[config.mk]
export PLATFORM = ihp-sg13g2
export DESIGN_NAME = switch_alloc_wh
export DESIGN_NICKNAME = d
export VERILOG_FILES = /design/src/rtl/switch_alloc_wh.sv
export SDC_FILE = /design/constraint.sdc
export NUM_CORES = 1
export LEC_CHECK = 0
export BUFFER_PORTS_ARGS = -buffer_cell sg13g2_buf_2
export CORE_ASPECT_RATIO = 1.2
export CORE_MARGIN = 20
export CORE_UTILIZATION = 59
export CTS_BUF_LIST = sg13g2_buf_16
export CTS_CLUSTER_SIZE = 8
export DETAILED_ROUTE_END_ITERATION = 10
export PLACE_DENSITY = 0.8
export REMOVE_ABC_BUFFERS = 1
export SLEW_MARGIN = 20
export SYNTH_ARGS = -nofsm -noshare
export SYNTH_HDL_FRONTEND = slang
export SYNTH_SLANG_ARGS = --single-unit
[constraint.sdc]
create_clock -name clk -period 5.1 [get_ports clk]
set_input_delay 1.02 -clock clk [delete_from_list [all_inputs] [get_ports clk]]
set_output_delay 1.02 -clock clk [all_outputs]
set_load 0.05 [all_outputs]
[src/rtl/switch_alloc_wh.sv]
// -----------------------------------------------------------------------------
// switch_alloc_wh
//
// Wormhole switch allocator with credit-based flow control. Each output port
// has its own two-state FSM (IDLE / LOCKED), an owner register and a
// round-robin pointer. In IDLE an output grants the first requesting head
// flit, searching from its pointer upward. In LOCKED it only serves the input
// that owns the packet in flight. Grants are combinational and appear in the
// same cycle as the request. A per-output credit counter mirrors the free
// slots in the downstream buffer.
//
// Ports
//   clk             : single clock, rising-edge active
//   reset           : asynchronous, active-high reset
//   ce              : clock enable for grants and FSM/owner/pointer updates
//   i_output_req    : [input][output] request matrix, one-hot per input
//   i_head          : per input, head-of-queue flit is a head flit
//   i_tail          : per input, head-of-queue flit is a tail flit
//   i_credit_return : per output, downstream freed one buffer slot
//   o_output_grant  : [output][input] grant matrix, one-hot or zero per output
//   o_input_grant   : per input, OR of all output grant rows
//   o_credit_count  : per output, credits currently available
//   o_locked        : per output, held by an in-flight packet
// -----------------------------------------------------------------------------
module switch_alloc_wh #(
  parameter int N     = 5,
  parameter int M     = 5,
  parameter int DEPTH = 4
) (
  input  logic                                   clk,
  input  logic                                   reset,
  input  logic                                   ce,
  input  logic [0:N-1][0:M-1]                    i_output_req,
  input  logic [0:N-1]                           i_head,
  input  logic [0:N-1]                           i_tail,
  input  logic [0:M-1]                           i_credit_return,
  output logic [0:M-1][0:N-1]                    o_output_grant,
  output logic [0:N-1]                           o_input_grant,
  output logic [0:M-1][$clog2(DEPTH+1)-1:0]      o_credit_count,
  output logic [0:M-1]                           o_locked
);

  localparam int PW = (N > 1) ? $clog2(N) : 1;
  localparam int CW = $clog2(DEPTH + 1);

  typedef enum logic {
    IDLE   = 1'b0,
    LOCKED = 1'b1
  } state_t;

  for (genvar i = 0; i < M; i++) begin : g_out

    state_t          state_q, state_d;
    logic [PW-1:0]   owner_q, owner_d;
    logic [PW-1:0]   ptr_q, ptr_d;
    logic [CW-1:0]   cred_q, cred_d;
    logic [0:N-1]    grant_row;
    logic            granted;
    logic [PW-1:0]   winner;
    logic [PW-1:0]   idx;
    logic [PW-1:0]   ptr_next;

    // Arbitration, next-state and credit update for this output. Grants are
    // suppressed while reset is high so the outputs drop immediately on an
    // asynchronous reset, independent of any clock edge.
    always_comb begin
      grant_row = '0;
      granted   = 1'b0;
      winner    = owner_q;
      idx       = '0;
      state_d   = state_q;
      owner_d   = owner_q;
      ptr_d     = ptr_q;
      cred_d    = cred_q;

      if (!reset && ce && (cred_q != '0)) begin
        if (state_q == LOCKED) begin
          // Only the owner may continue; a head flit from the owner here is
          // treated as just another body flit.
          if (i_output_req[owner_q][i]) begin
            granted            = 1'b1;
            winner             = owner_q;
            grant_row[owner_q] = 1'b1;
          end
        end else begin
          for (int k = 0; k < N; k++) begin
            idx = PW'((int'(ptr_q) + k) % N);
            if (!granted && i_output_req[idx][i] && i_head[idx]) begin
              granted        = 1'b1;
              winner         = idx;
              grant_row[idx] = 1'b1;
            end
          end
        end
      end

      ptr_next = (winner == PW'(N - 1)) ? '0 : winner + 1'b1;

      // The pointer only moves past the winner when a packet completes.
      if (granted) begin
        if (state_q == IDLE) begin
          if (!i_tail[winner]) begin
            state_d = LOCKED;
            owner_d = winner;
          end else begin
            ptr_d = ptr_next;
          end
        end else if (i_tail[winner]) begin
          state_d = IDLE;
          ptr_d   = ptr_next;
        end
      end

      // Credits keep counting returns even with ce low; a return at DEPTH
      // is dropped so the counter saturates.
      if (granted && !i_credit_return[i]) begin
        cred_d = cred_q - CW'(1);
      end else if (!granted && i_credit_return[i] && (cred_q != CW'(DEPTH))) begin
        cred_d = cred_q + CW'(1);
      end
    end

    // State, owner, pointer and credit registers for this output.
    always_ff @(posedge clk or posedge reset) begin
      if (reset) begin
        state_q <= IDLE;
        owner_q <= '0;
        ptr_q   <= '0;
        cred_q  <= CW'(DEPTH);
      end else begin
        state_q <= state_d;
        owner_q <= owner_d;
        ptr_q   <= ptr_d;
        cred_q  <= cred_d;
      end
    end

    assign o_output_grant[i] = grant_row;
    assign o_credit_count[i] = cred_q;
    assign o_locked[i]       = (state_q == LOCKED);

  end

  // Each input sees whether any output picked it this cycle.
  always_comb begin
    o_input_grant = '0;
    for (int m = 0; m < M; m++) begin
      o_input_grant = o_input_grant | o_output_grant[m];
    end
  end

endmodule

==> impl_results.rst, run 1 <==
.. list-table::
   :header-rows: 1

   * - Metric
     - Value
   * - Combinational family with the most area after synthesis
     - simple AND/OR/NAND/NOR gates
   * - Net switching fraction of the power
     - about 51%
   * - H-tree depth
     - 3
   * - Antenna violations before repair
     - 0
   * - Wire per inst
     - roughly 29 µm
   * - Clock edge transition at the registers on the reported setup and hold paths
     - 0.03 ns
   * - Total of hold buffers inserted after clock tree synthesis
     - 0
   * - GRT overflow
     - 0
   * - FF+latch count, synth
     - 50
   * - Type of the worst min-delay path
     - flop to flop
   * - Netlist area before placement
     - 18240 µm²
   * - Total inserted antenna cells
     - 0
   * - Critical path required time
     - between 4 and 5 ns
   * - Horiz. Die Dim
     - 200.5 µm
   * - Total via count in the routed design
     - roughly 11000
   * - Length of the first detailed-routing pass in iterations
     - 5
   * - Final Slew Violations
     - 0
   * - Initial drt markers
     - ~1200
   * - CTS Root Cell
     - buf_16
   * - Most common flop cell mapped by yosys
     - dfrbpq_1
   * - Most common cell in the synthesized netlist
     - o21ai_1
   * - Cell type contributing the most total cell area after synthesis
     - dfrbpq_1
   * - Outcome
     - finished clean
   * - RSZ-0062 raised after global routing
     - false
   * - HPWL after DPL
     - about 37000 µm
   * - Tightest Pin Transition
     - roughly 0.47 ns
   * - LEAKAGE
     - 863.8 nW
   * - Worst setup path class
     - input port to output pin
   * - Core ar.
     - between 30000 and 40000 µm²
   * - Number of clock sinks
     - 50
   * - Maximum resistive drop on vdd
     - 5.151 mV
   * - Vias in the first global route
     - 10160
   * - Final clock period utilization by the worst path
     - 90.73%
   * - Crit-path slowest cell
     - nand4_1
   * - Highest Clock Rate
     - ~220 MHz
   * - Mean area per synthesized cell
     - ~12 µm²
   * - Post-Synthesis Cells
     - approximately 1600
   * - Library cells used by synthesis
     - 42
   * - Final RePlAce weighted congestion
     - ~0.54
   * - Internal
     - 2.370 mW
   * - Post-cts resize count
     - 0
   * - Capturing element type of the critical path
     - output pin
   * - Layout cell share with drive strength beyond 1
     - a little under a tenth
   * - Max_cap viols
     - 0
   * - Pin count of the biggest net entering global routing
     - 9
   * - Initial Utilization
     - between 60 and 70%
   * - Number of synthesis warnings
     - 1
   * - Number of well taps
     - 0
   * - Total clock buffers created by CTS
     - 9
   * - Clock power frac
     - under 10%
   * - TritonCTS clock tree
     - built
   * - Sw power
     - ~2.5 mW
   * - Clock Tree Buf Depth
     - 2
   * - Vias per cell
     - between 7 and 8
   * - Xor and xnor fraction of the mapped netlist area
     - 1.910%
   * - Height of the chip
     - between 200 and 250 µm
   * - Part of the Yosys area used for sequential elements
     - a little over an eighth
   * - Die area
     - roughly 47000 µm²
   * - Count of buffers inserted at the top-level ports
     - a little over 90
   * - Routed WL
     - about 44000 µm
   * - Global-route wire length before repair
     - ~70000 µm
   * - Post-detailed-route DRC marker count
     - 0
   * - Delay of the slowest cell on the worst path
     - around 0.35 ns
   * - Top-Level Pins
     - 93
   * - Final count of negative-setup-slack endpoints
     - 0
   * - Top cells by area, synth
     - dfrbpq_1 13%, o21ai_1 7.2%, mux2_1 6.6%
   * - Final instance count without filler cells
     - around 1500
   * - Critical path arrival
     - 3.61 ns
   * - Accumulated negative setup slack
     - 0 ns
   * - Maximum fanout encountered on the critical timing path
     - 8
   * - Sequential Power Share
     - approximately a fifth
   * - Number of core rows
     - 50
   * - Post-CTS repair timing setup buffer count
     - 0
   * - Skew final
     - 0.002699 ns
   * - Synthesized-area fraction occupied by ao, oa, aoi and oai cells
     - 23.17%
   * - Post-detailed-route count of antenna-violating nets
     - 0
   * - Logic gate share of total power
     - between 70% and 80%
   * - Number of max-fanout violations in the final report
     - 0
   * - Final critical-path required period
     - approximately 4.6 ns
   * - Number of inserted filler cells in the final layout
     - 1814
   * - Overall fraction of global-route tracks in use
     - about an eighth
   * - Commonest cells post-synth
     - 145 x o21ai_1, 130 x nor2_1, 127 x nand2_1
   * - Synth top area share
     - 13.43%
   * - Layout Nets
     - roughly 1600
   * - Cell breakdown of the critical path
     - buf_2 -> buf_1 -> nand3b_1 -> and4_1 -> a221oi_1 -> nor4_2 -> nand4_1 -> buf_1 -> o21ai_1 -> a21oi_1 -> nor2_1 -> nand3b_1 -> o21ai_1 -> or4_1 -> buf_2
   * - Total power density per cell area
     - around 270 nW/µm²
   * - Headroom to the max-slew limit
     - 81.11%
   * - Clock latency on the worst-skew pair
     - about 0.17 ns
   * - Dpl cells
     - between 1500 and 2000
   * - Final hold vios
     - 0
   * - Startpoint class of the critical path
     - input port
   * - Synthesis-to-finish area growth
     - -3.501%
   * - Proportion of synthesized area in mux cells
     - 9.182%
   * - Area share of and/or/nand/nor cells after synthesis
     - between 30% and 40%
-- sequential cells by signal (all words and copies together) (netlist names) --
signal / flops
g_out.owner_q: 15
g_out.state_q: 5
g_out.ptr_q: 15
g_out.cred_q: 15
-- cells by family (layout without fill, tap and decap cells) --
| kind of cell | after synthesis | count (layout) |
|---|---|---|
| AOI/OAI and AO/OA | 403 | 403 |
| DFF | 50 | 50 |
| muxes | 79 | 79 |
| xor gates and xnor gates | 24 | 24 |
| and+or+nand+nor | 702 | 702 |
| buffers and inverters | 304 | 277 |
-- power groups by stage --
| stage | Sequential (mW) | Clock [mW] | Combinational (mW) |
|---|---|---|---|
| 2_1_floorplan | 1.09 | 0 | 2.36 |
| 3_3_place_gp | 0.931 | 0 | 3.36 |
| 3_5_place_dp | 0.937 | 0 | 3.42 |
| 4_1_cts | 0.933 | 0.392 | 3.43 |
| 5_1_grt | 0.955 | 0.407 | 3.78 |
| 6_report | 0.934 | 0.388 | 3.52 |
-- per-stage QoR --
stage	worst slack (ns)	hold slack [ns]	utilization, %	power, mW	instance area [µm²]
4_1_cts	0.5527	0.3102	58.09	4.758	17600
6_report	0.4726	0.3095	58.09	4.837	17600
2_1_floorplan	0.6790	0.2822	-	3.455	15560
3_5_place_dp	0.5756	0.3030	56.63	4.354	17160
3_3_place_gp	0.6658	0.3064	56.63	4.296	17160
5_1_grt	0.2913	0.3255	58.09	5.147	17600
-- critical path: cells and delay by family --
family / cells / cell delay, ns
compound gates: 4 / 0.44
simple gates: 7 / 1.54
buf+inv: 4 / 0.60
-- cell usage in the layout, fill, tap and decap left out, drive strengths merged --
cell type    n
or3          8
dfrbpq      50
nand3       83
nand4       30
and4        12
a22oi       48
mux4        12
nor4        29
and3        15
a21o        52
xor2         3
inv         70
nand3b      35
buf        207
a21oi      113
nor2b       36
nand2b      31
or4          9
a221oi      45
mux2        67
and2        70
nor3        50
xnor2       21
or2         26
nor2       134
nand2      134
o21ai      145
-- layout make-up --
type                       count  area, µm²  share of cell area, %
clock buffer                   9      408.2                  2.319
clock inverter                 6      32.66                 0.1855
sequential                    50       2449                  13.92
inverter                      64      364.7                  2.072
multi-input combinational   1208      12740                  72.39
timing repair buffer         198       1604                  9.112
-- routing by layer --
metal,vias to the layer above,wire [µm],GRT usage [%]
Metal1,5408,-,-
Metal5,-,159,0
Metal3,779,17990,17.43
Metal2,5240,21620,32.77
Metal4,18,4651,0.3644
-- worst paths after layout --
| path | from | endpoint | cells after the start | slack (ns) |
|---|---|---|---|---|
| setup / recovery | i_head[0] | o_input_grant[3] | 15 | 0.47 |
| hold / removal | g_out[3].cred_q[2]$_DFFE_PP1P_ | g_out[3].cred_q[2]$_DFFE_PP1P_ | 1 | 0.31 |
| setup reg to reg | g_out[1].ptr_q[0]$_DFFE_PP0P_ | g_out[1].owner_q[1]$_DFFE_PP0P_ | 15 | 1.98 |
| hold reg to reg | g_out[3].cred_q[2]$_DFFE_PP1P_ | g_out[3].cred_q[2]$_DFFE_PP1P_ | 1 | 0.31 |
| max in group asynchronous | reset | g_out[2].owner_q[1]$_DFFE_PP0P_ | 5 | 3.28 |
| min in group asynchronous | reset | g_out[0].cred_q[2]$_DFFE_PP1P_ | 2 | 1.16 |
No activity file was read; power rests on OpenSTA's default activity.
==> run 2, diff against run 1 <==
- clock period: 5.1 -> 5.3 ns (I/O delays scaled with it)
==> run 2 against run 1 <==
Flip-flop and latch count unchanged. Critical path type unchanged. Critical endpoint unchanged. Clock power shrank 3%. Global-route usage up 0.092 points.
==> impl_results.rst, run 2 (synthesis results as in run 1) <==
.. list-table::
   :header-rows: 1

   * - Metric
     - Value
   * - Worst r2r dst
     - g_out[0].ptr_q[1]$_DFFE_PP0P_
   * - Number of cells on the worst reg-to-reg path
     - 14
   * - Startpoint class of the critical path
     - input port
   * - Initial drt markers
     - 1057
   * - Total via count in the routed design
     - 11530
   * - Most common cell after layout, fill and taps aside
     - o21ai_1
   * - Cell family contributing the most delay on the critical path
     - simple AND/OR/NAND/NOR gates
   * - Total inserted antenna cells
     - 0
   * - Headroom to the max-slew limit
     - ~82%
   * - Die area
     - about 47000 µm²
   * - LEAKAGE
     - slightly below 900 nW
   * - Critical path arrival
     - ~3.6 ns
   * - HPWL after DPL
     - ~36000 µm
   * - Launch instance of the worst register-to-register path
     - g_out[0].ptr_q[0]$_DFFE_PP0P_
   * - Setup slack of the critical path after layout
     - 0.6045 ns
   * - Layout cell share with drive strength beyond 1
     - about a tenth
   * - Top-Level Pins
     - 93
   * - Worst hold path stage count
     - 1
   * - RSZ-0062 raised after global routing
     - false
   * - Most numerous cell on the critical path
     - buf_2
   * - Length of the first detailed-routing pass in iterations
     - 5
   * - Max_cap viols
     - 0
   * - Layout Nets
     - between 1500 and 2000
   * - Worst setup path class
     - input port to output pin
   * - Tightest Pin Transition
     - 0.4443 ns
   * - Number of clock sinks
     - 50
   * - Vias per cell
     - roughly 7.5
   * - Hold wc startpoint
     - g_out[3].cred_q[2]$_DFFE_PP1P_
   * - CTS Root Cell
     - buf_16
   * - Vias in the first global route
     - a little over 10000
   * - Skew final
     - 0.002738 ns
   * - Antenna violations before repair
     - 0
   * - Delay of the slowest cell on the worst path
     - 0.30 ns
   * - Post-cts resize count
     - 0
   * - Total power density per cell area
     - roughly 260 nW/µm²
   * - Post-detailed-route count of antenna-violating nets
     - 0
   * - H-tree depth
     - 3
   * - Clock latency on the worst-skew pair
     - about 0.17 ns
   * - Initial Utilization
     - 60.20%
   * - Final count of negative-setup-slack endpoints
     - 0
   * - Global-route wire length before repair
     - around 69000 µm
   * - Height of the chip
     - between 200 and 250 µm
   * - Slack of the worst reg-to-reg path
     - just over 2 ns
   * - Final Slew Violations
     - 0
   * - Top layer used by detailed routing
     - Metal5
   * - Top library cells by usage in the layout, fill and taps aside
     - 145 x o21ai_1, 130 x nor2_1, 127 x nand2_1
   * - Count of buffers inserted at the top-level ports
     - between 90 and 100
   * - Total clock buffers created by CTS
     - 9
   * - Final hold vios
     - 0
   * - Wire per inst
     - around 29 µm
   * - Registers with the highest flip-flop counts
     - g_out.cred_q (15), g_out.owner_q (15), g_out.ptr_q (15)
   * - Crit-path slowest cell
     - nand4_1
   * - Post-CTS repair timing setup buffer count
     - 0
   * - Type of the worst min-delay path
     - flop to flop
   * - Number of well taps
     - 0
   * - Horiz. Die Dim
     - 200.5 µm
   * - Cell depth of the worst setup path
     - 16
   * - Capturing element type of the critical path
     - output pin
   * - Synthesis-to-finish area growth
     - -3.730%
   * - Number of core rows
     - 50
   * - Total of hold buffers inserted after clock tree synthesis
     - 0
   * - Overall fraction of global-route tracks in use
     - around an eighth
   * - Critical path required time
     - approximately 4.2 ns
   * - Post-detailed-route DRC marker count
     - 0
   * - Final RePlAce weighted congestion
     - 0.5645
   * - Number of max-fanout violations in the final report
     - 0
   * - Pin count of the biggest net entering global routing
     - 9
   * - Maximum fanout encountered on the critical timing path
     - 8
   * - GRT overflow
     - 0
   * - TritonCTS clock tree
     - built
   * - Final clock period utilization by the worst path
     - between 80% and 90%
   * - Maximum resistive drop on vdd
     - around 3.7 mV
   * - Accumulated negative setup slack
     - 0 ns
   * - Pre-CTS setup slack
     - around 0.66 ns
   * - Metal2 Wirelength
     - ~21000 µm
   * - Clock edge transition at the registers on the reported setup and hold paths
     - ~0.02 ns
   * - Cell breakdown of the critical path
     - buf_2 -> buf_2 -> nand2_2 -> mux4_1 -> a221oi_1 -> buf_1 -> nor4_2 -> nand4_1 -> buf_1 -> o21ai_1 -> a21oi_1 -> nor2_1 -> nand3b_1 -> o21ai_1 -> or4_1 -> buf_2
   * - Detailed-routed wire length on Metal4
     - between 4000 and 5000 µm
   * - Core ar.
     - between 30000 and 40000 µm²
   * - Outcome
     - finished clean
   * - Final critical-path required period
     - around 4.7 ns
   * - Endpoint with the worst hold slack
     - g_out[3].cred_q[2]$_DFFE_PP1P_
   * - Routed WL
     - 44270 µm
   * - Highest Clock Rate
     - approximately 210 MHz
   * - Metal3 layer wire length in the routed design
     - about 18000 µm
   * - Total buffers and inverters traversed by the critical path
     - 5
   * - Clock Tree Buf Depth
     - 2
## run 2: changes by cell type in the layout (fill, tap and decap cells not counted), sizes merged
cell  change
buf       -6
## run 2: power by group
| group | switching (mW) | internal, mW | total (mW) |
|---|---|---|---|
| clock network | 0.126 | 0.250 | 0.377 |
| registers | 0.161 | 0.737 | 0.898 |
| logic | 2.08 | 1.29 | 3.37 |
| total | 2.37 | 2.28 | 4.65 |
## run 2: worst register-to-register path: stages (launching register included)
cell      delay, ns
dfrbpq_1       0.25
buf_1          0.20
buf_1          0.15
nor2b_1        0.29
a22oi_1        0.14
mux2_1         0.21
a221oi_1       0.22
nand3_1        0.32
mux2_1         0.20
a221oi_1       0.08
o21ai_1        0.18
buf_1          0.21
mux2_1         0.22
a22oi_1        0.25
mux2_1         0.23
## run 2: per-layer routing
layer,track usage [%],up-vias
Metal4,0.5326,24
Metal1,-,5398
Metal3,17.75,820
Metal2,32.62,5290
Metal5,0,-
## run 2: area by class of cell
type	count	area, µm²
inverter	64	364.7
fill	1779	12740
timing repair buffer	192	1562
clock buffer	9	408.2
multi-input combinational	1208	12740
sequential	50	2449
clock inverter	6	32.66
## run 2: through the flow
step / instance area, µm² / total power, mW / hold WS [ns] / util, % / std cells
floorplan: 15560 / 3.325 / 0.2822 / - / 1322
global placement: 17120 / 4.115 / 0.3028 / 56.50 / 1514
detailed placement: 17120 / 4.171 / 0.3087 / 56.50 / 1514
CTS: 17560 / 4.562 / 0.3155 / 57.95 / 1529
global route: 17560 / 4.953 / 0.3276 / 57.95 / 1529
finish: 17560 / 4.645 / 0.3131 / 57.95 / 1529
## run 2: how the worst max path moves through the flow
stage,to,slack [ns],start
2_1_floorplan,o_input_grant[3],0.80,i_output_req[16]
3_3_place_gp,o_input_grant[1],0.75,i_head[2]
3_5_place_dp,o_input_grant[3],0.66,i_head[1]
4_1_cts,o_input_grant[3],0.66,i_head[1]
5_1_grt,o_input_grant[1],0.39,i_head[2]
6_report,o_input_grant[3],0.60,i_head[1]
==> run 3, diff against run 2 <==
- clock period: 5.3 -> 4.77 ns (I/O delays scaled with it)
==> run 3 against run 2 <==
Wire length rose by 1.1%. First-iteration DRC count rose by 13%. Combinational power increased by 11%. Sequential power up 14%. Clock power increased by 9.5%. Register-to-register slack lost 0.44 ns. Worst setup slack got worse by 0.21 ns. Hold slack worse by 0.0031 ns. Sequential share of layout area is essentially flat. Clock-buffer cell count unchanged. Largest cell class unchanged.
==> impl_results.rst, run 3 (synthesis results as in run 1) <==
.. list-table::
   :header-rows: 1

   * - Metric
     - Value
   * - Total via count in the routed design
     - approximately 12000
   * - H-tree depth
     - 3
   * - Critical path arrival
     - between 3 and 4 ns
   * - Final hold vios
     - 0
   * - Reg area
     - around 2400 µm²
   * - Outcome
     - finished clean
   * - Skew final
     - about 0.0025 ns
   * - Clock edge transition at the registers on the reported setup and hold paths
     - 0.02 ns
   * - Post-cts resize count
     - 0
   * - Pin count of the biggest net entering global routing
     - 9
   * - Capturing element type of the critical path
     - output pin
   * - Total power density per cell area
     - approximately 300 nW/µm²
   * - Clock Tree Buf Depth
     - 2
   * - Headroom to the max-slew limit
     - about 80%
   * - Logic gate share of total power
     - 72.3%
   * - Most common cell after layout, fill and taps aside
     - o21ai_1
   * - Post-detailed-route count of antenna-violating nets
     - 0
   * - Final RePlAce weighted congestion
     - around 0.55
   * - Vias per cell
     - about 7.5
   * - Count of buffers inserted at the top-level ports
     - 92
   * - Top library cells by usage in the layout, fill and taps aside
     - 145 x o21ai_1, 130 x nor2_1, 127 x nand2_1
   * - Accumulated negative setup slack
     - 0 ns
   * - GRT overflow
     - 0
   * - Total of hold buffers inserted after clock tree synthesis
     - 0
   * - Sequential Power Share
     - between 10% and 20%
   * - Internal
     - roughly 2.5 mW
   * - Total clock buffers created by CTS
     - 9
   * - Highest Clock Rate
     - roughly 230 MHz
   * - Tightest Pin Transition
     - ~0.47 ns
   * - TritonCTS clock tree
     - built
   * - Initial Utilization
     - about three fifths
   * - Post-detailed-route DRC marker count
     - 0
   * - LEAKAGE
     - about 870 nW
   * - Synthesis-to-finish area growth
     - -3.621%
   * - Worst setup path class
     - input port to output pin
   * - Maximum fanout encountered on the critical timing path
     - 7
   * - Height of the chip
     - about 230 µm
   * - Net switching fraction of the power
     - 51.02%
   * - CTS Root Cell
     - buf_16
   * - Area occupied by multi-input gates
     - around 13000 µm²
   * - Number of clock sinks
     - 50
   * - Setup slack of the critical path after layout
     - a little under 0.4 ns
   * - Type of the worst min-delay path
     - flop to flop
   * - Metal2 Wirelength
     - ~21000 µm
   * - Top-Level Pins
     - 93
   * - Routed WL
     - ~45000 µm
   * - Startpoint class of the critical path
     - input port
   * - Final worst hold slack
     - 0.3100 ns
   * - Detailed-routed wire length on Metal4
     - approximately 5800 µm
   * - Horiz. Die Dim
     - ~200 µm
   * - Total inserted antenna cells
     - 0
   * - Clock power frac
     - roughly 8%
   * - Final Slew Violations
     - 0
   * - Metal3 layer wire length in the routed design
     - about 18000 µm
   * - RSZ-0062 raised after global routing
     - false
   * - Final count of negative-setup-slack endpoints
     - 0
   * - Overall fraction of global-route tracks in use
     - roughly an eighth
   * - Core ar.
     - 30300 µm²
   * - Final instance count without filler cells
     - ~1500
   * - Die area
     - 46640 µm²
   * - Wire per inst
     - around 29 µm
   * - Registers with the highest flip-flop counts
     - g_out.cred_q (15), g_out.owner_q (15), g_out.ptr_q (15)
   * - Max_cap viols
     - 0
   * - Vias in the first global route
     - roughly 10000
   * - Critical path required time
     - ~3.8 ns
   * - Final critical-path required period
     - around 4.4 ns
   * - Clock latency on the worst-skew pair
     - between 0.15 and 0.2 ns
   * - Number of max-fanout violations in the final report
     - 0
   * - Layout cell share with drive strength beyond 1
     - a little under a tenth
   * - HPWL after DPL
     - about 37000 µm
   * - Initial drt markers
     - between 1000 and 1500
   * - Number of well taps
     - 0
   * - Sw power
     - around 2.6 mW
   * - Number of inserted filler cells in the final layout
     - 1791
   * - Final clock period utilization by the worst path
     - 91.80%
   * - Global-route wire length before repair
     - between 60000 and 70000 µm
   * - Length of the first detailed-routing pass in iterations
     - 5
   * - Number of core rows
     - 50
   * - Maximum resistive drop on vdd
     - approximately 4.0 mV
   * - Antenna violations before repair
     - 0
   * - Dpl cells
     - 1517
   * - Layout Nets
     - 1571
   * - Pre-CTS setup slack
     - 0.4294 ns
   * - Post-CTS repair timing setup buffer count
     - 0
[run 3: cell count changes in the layout (fill, tap and decap cells not counted), sizes merged]
cell and change:
buf +3
[run 3: layer usage]
| metal | vias to the layer above | share of wire, % | global-route usage [%] |
|---|---|---|---|
| Metal1 | 5409 | - | - |
| Metal2 | 5259 | 48 | 33.21 |
| Metal3 | 865 | 39 | 17.21 |
| Metal4 | 28 | 13 | 1.168 |
| Metal5 | - | 0.41 | 0 |
[run 3: power by group through the flow]
stage	Combinational [mW]	Clock [mW]	Sequential (mW)
3_3_place_gp	3.56	0	1.01
2_1_floorplan	2.52	0	1.17
3_5_place_dp	3.63	0	1.02
6_report	3.73	0.413	1.02
5_1_grt	4.03	0.433	1.04
4_1_cts	3.65	0.417	1.01
[run 3: worst paths after layout]
kind,from,endpoint,slack (ns),cells past startpoint
worst max-delay path,i_head[3],o_input_grant[3],0.39,15
worst min-delay path,g_out[3].cred_q[2]$_DFFE_PP1P_,g_out[3].cred_q[2]$_DFFE_PP1P_,0.31,1
worst max register to register,g_out[0].ptr_q[0]$_DFFE_PP0P_,g_out[0].ptr_q[0]$_DFFE_PP0P_,1.60,14
worst min register to register,g_out[3].cred_q[2]$_DFFE_PP1P_,g_out[3].cred_q[2]$_DFFE_PP1P_,0.31,1
max in group asynchronous,reset,g_out[4].ptr_q[2]$_DFFE_PP0P_,2.96,5
min in group asynchronous,reset,g_out[0].state_q$_DFFE_PP0P_,1.26,3
[run 3: through the flow]
stage	area, µm²	util [%]	total power [mW]
6_report	17580	58.02	5.161
5_1_grt	17580	58.02	5.508
4_1_cts	17580	58.02	5.079
3_5_place_dp	17140	56.56	4.646
3_3_place_gp	17140	56.56	4.577
2_1_floorplan	15560	-	3.694
[run 3: final cells by class]
cell class              instances  area share, %
clock inverters                 6         0.1858
inverters                      64          2.075
multi-input cells            1208          72.48
repair buffers                195          9.000
flip-flops and latches         50          13.93
clock buffers                   9          2.322
[run 3: worst max-delay path, stage by stage]
cell	delay [ns]
buf_2	0.12
buf_1	0.13
and2_1	0.10
mux2_1	0.13
a221oi_1	0.34
or2_1	0.25
nand4_1	0.27
buf_1	0.18
o21ai_1	0.12
a21oi_1	0.08
nor2_1	0.12
nand3b_1	0.11
o21ai_1	0.15
or4_1	0.22
buf_2	0.14
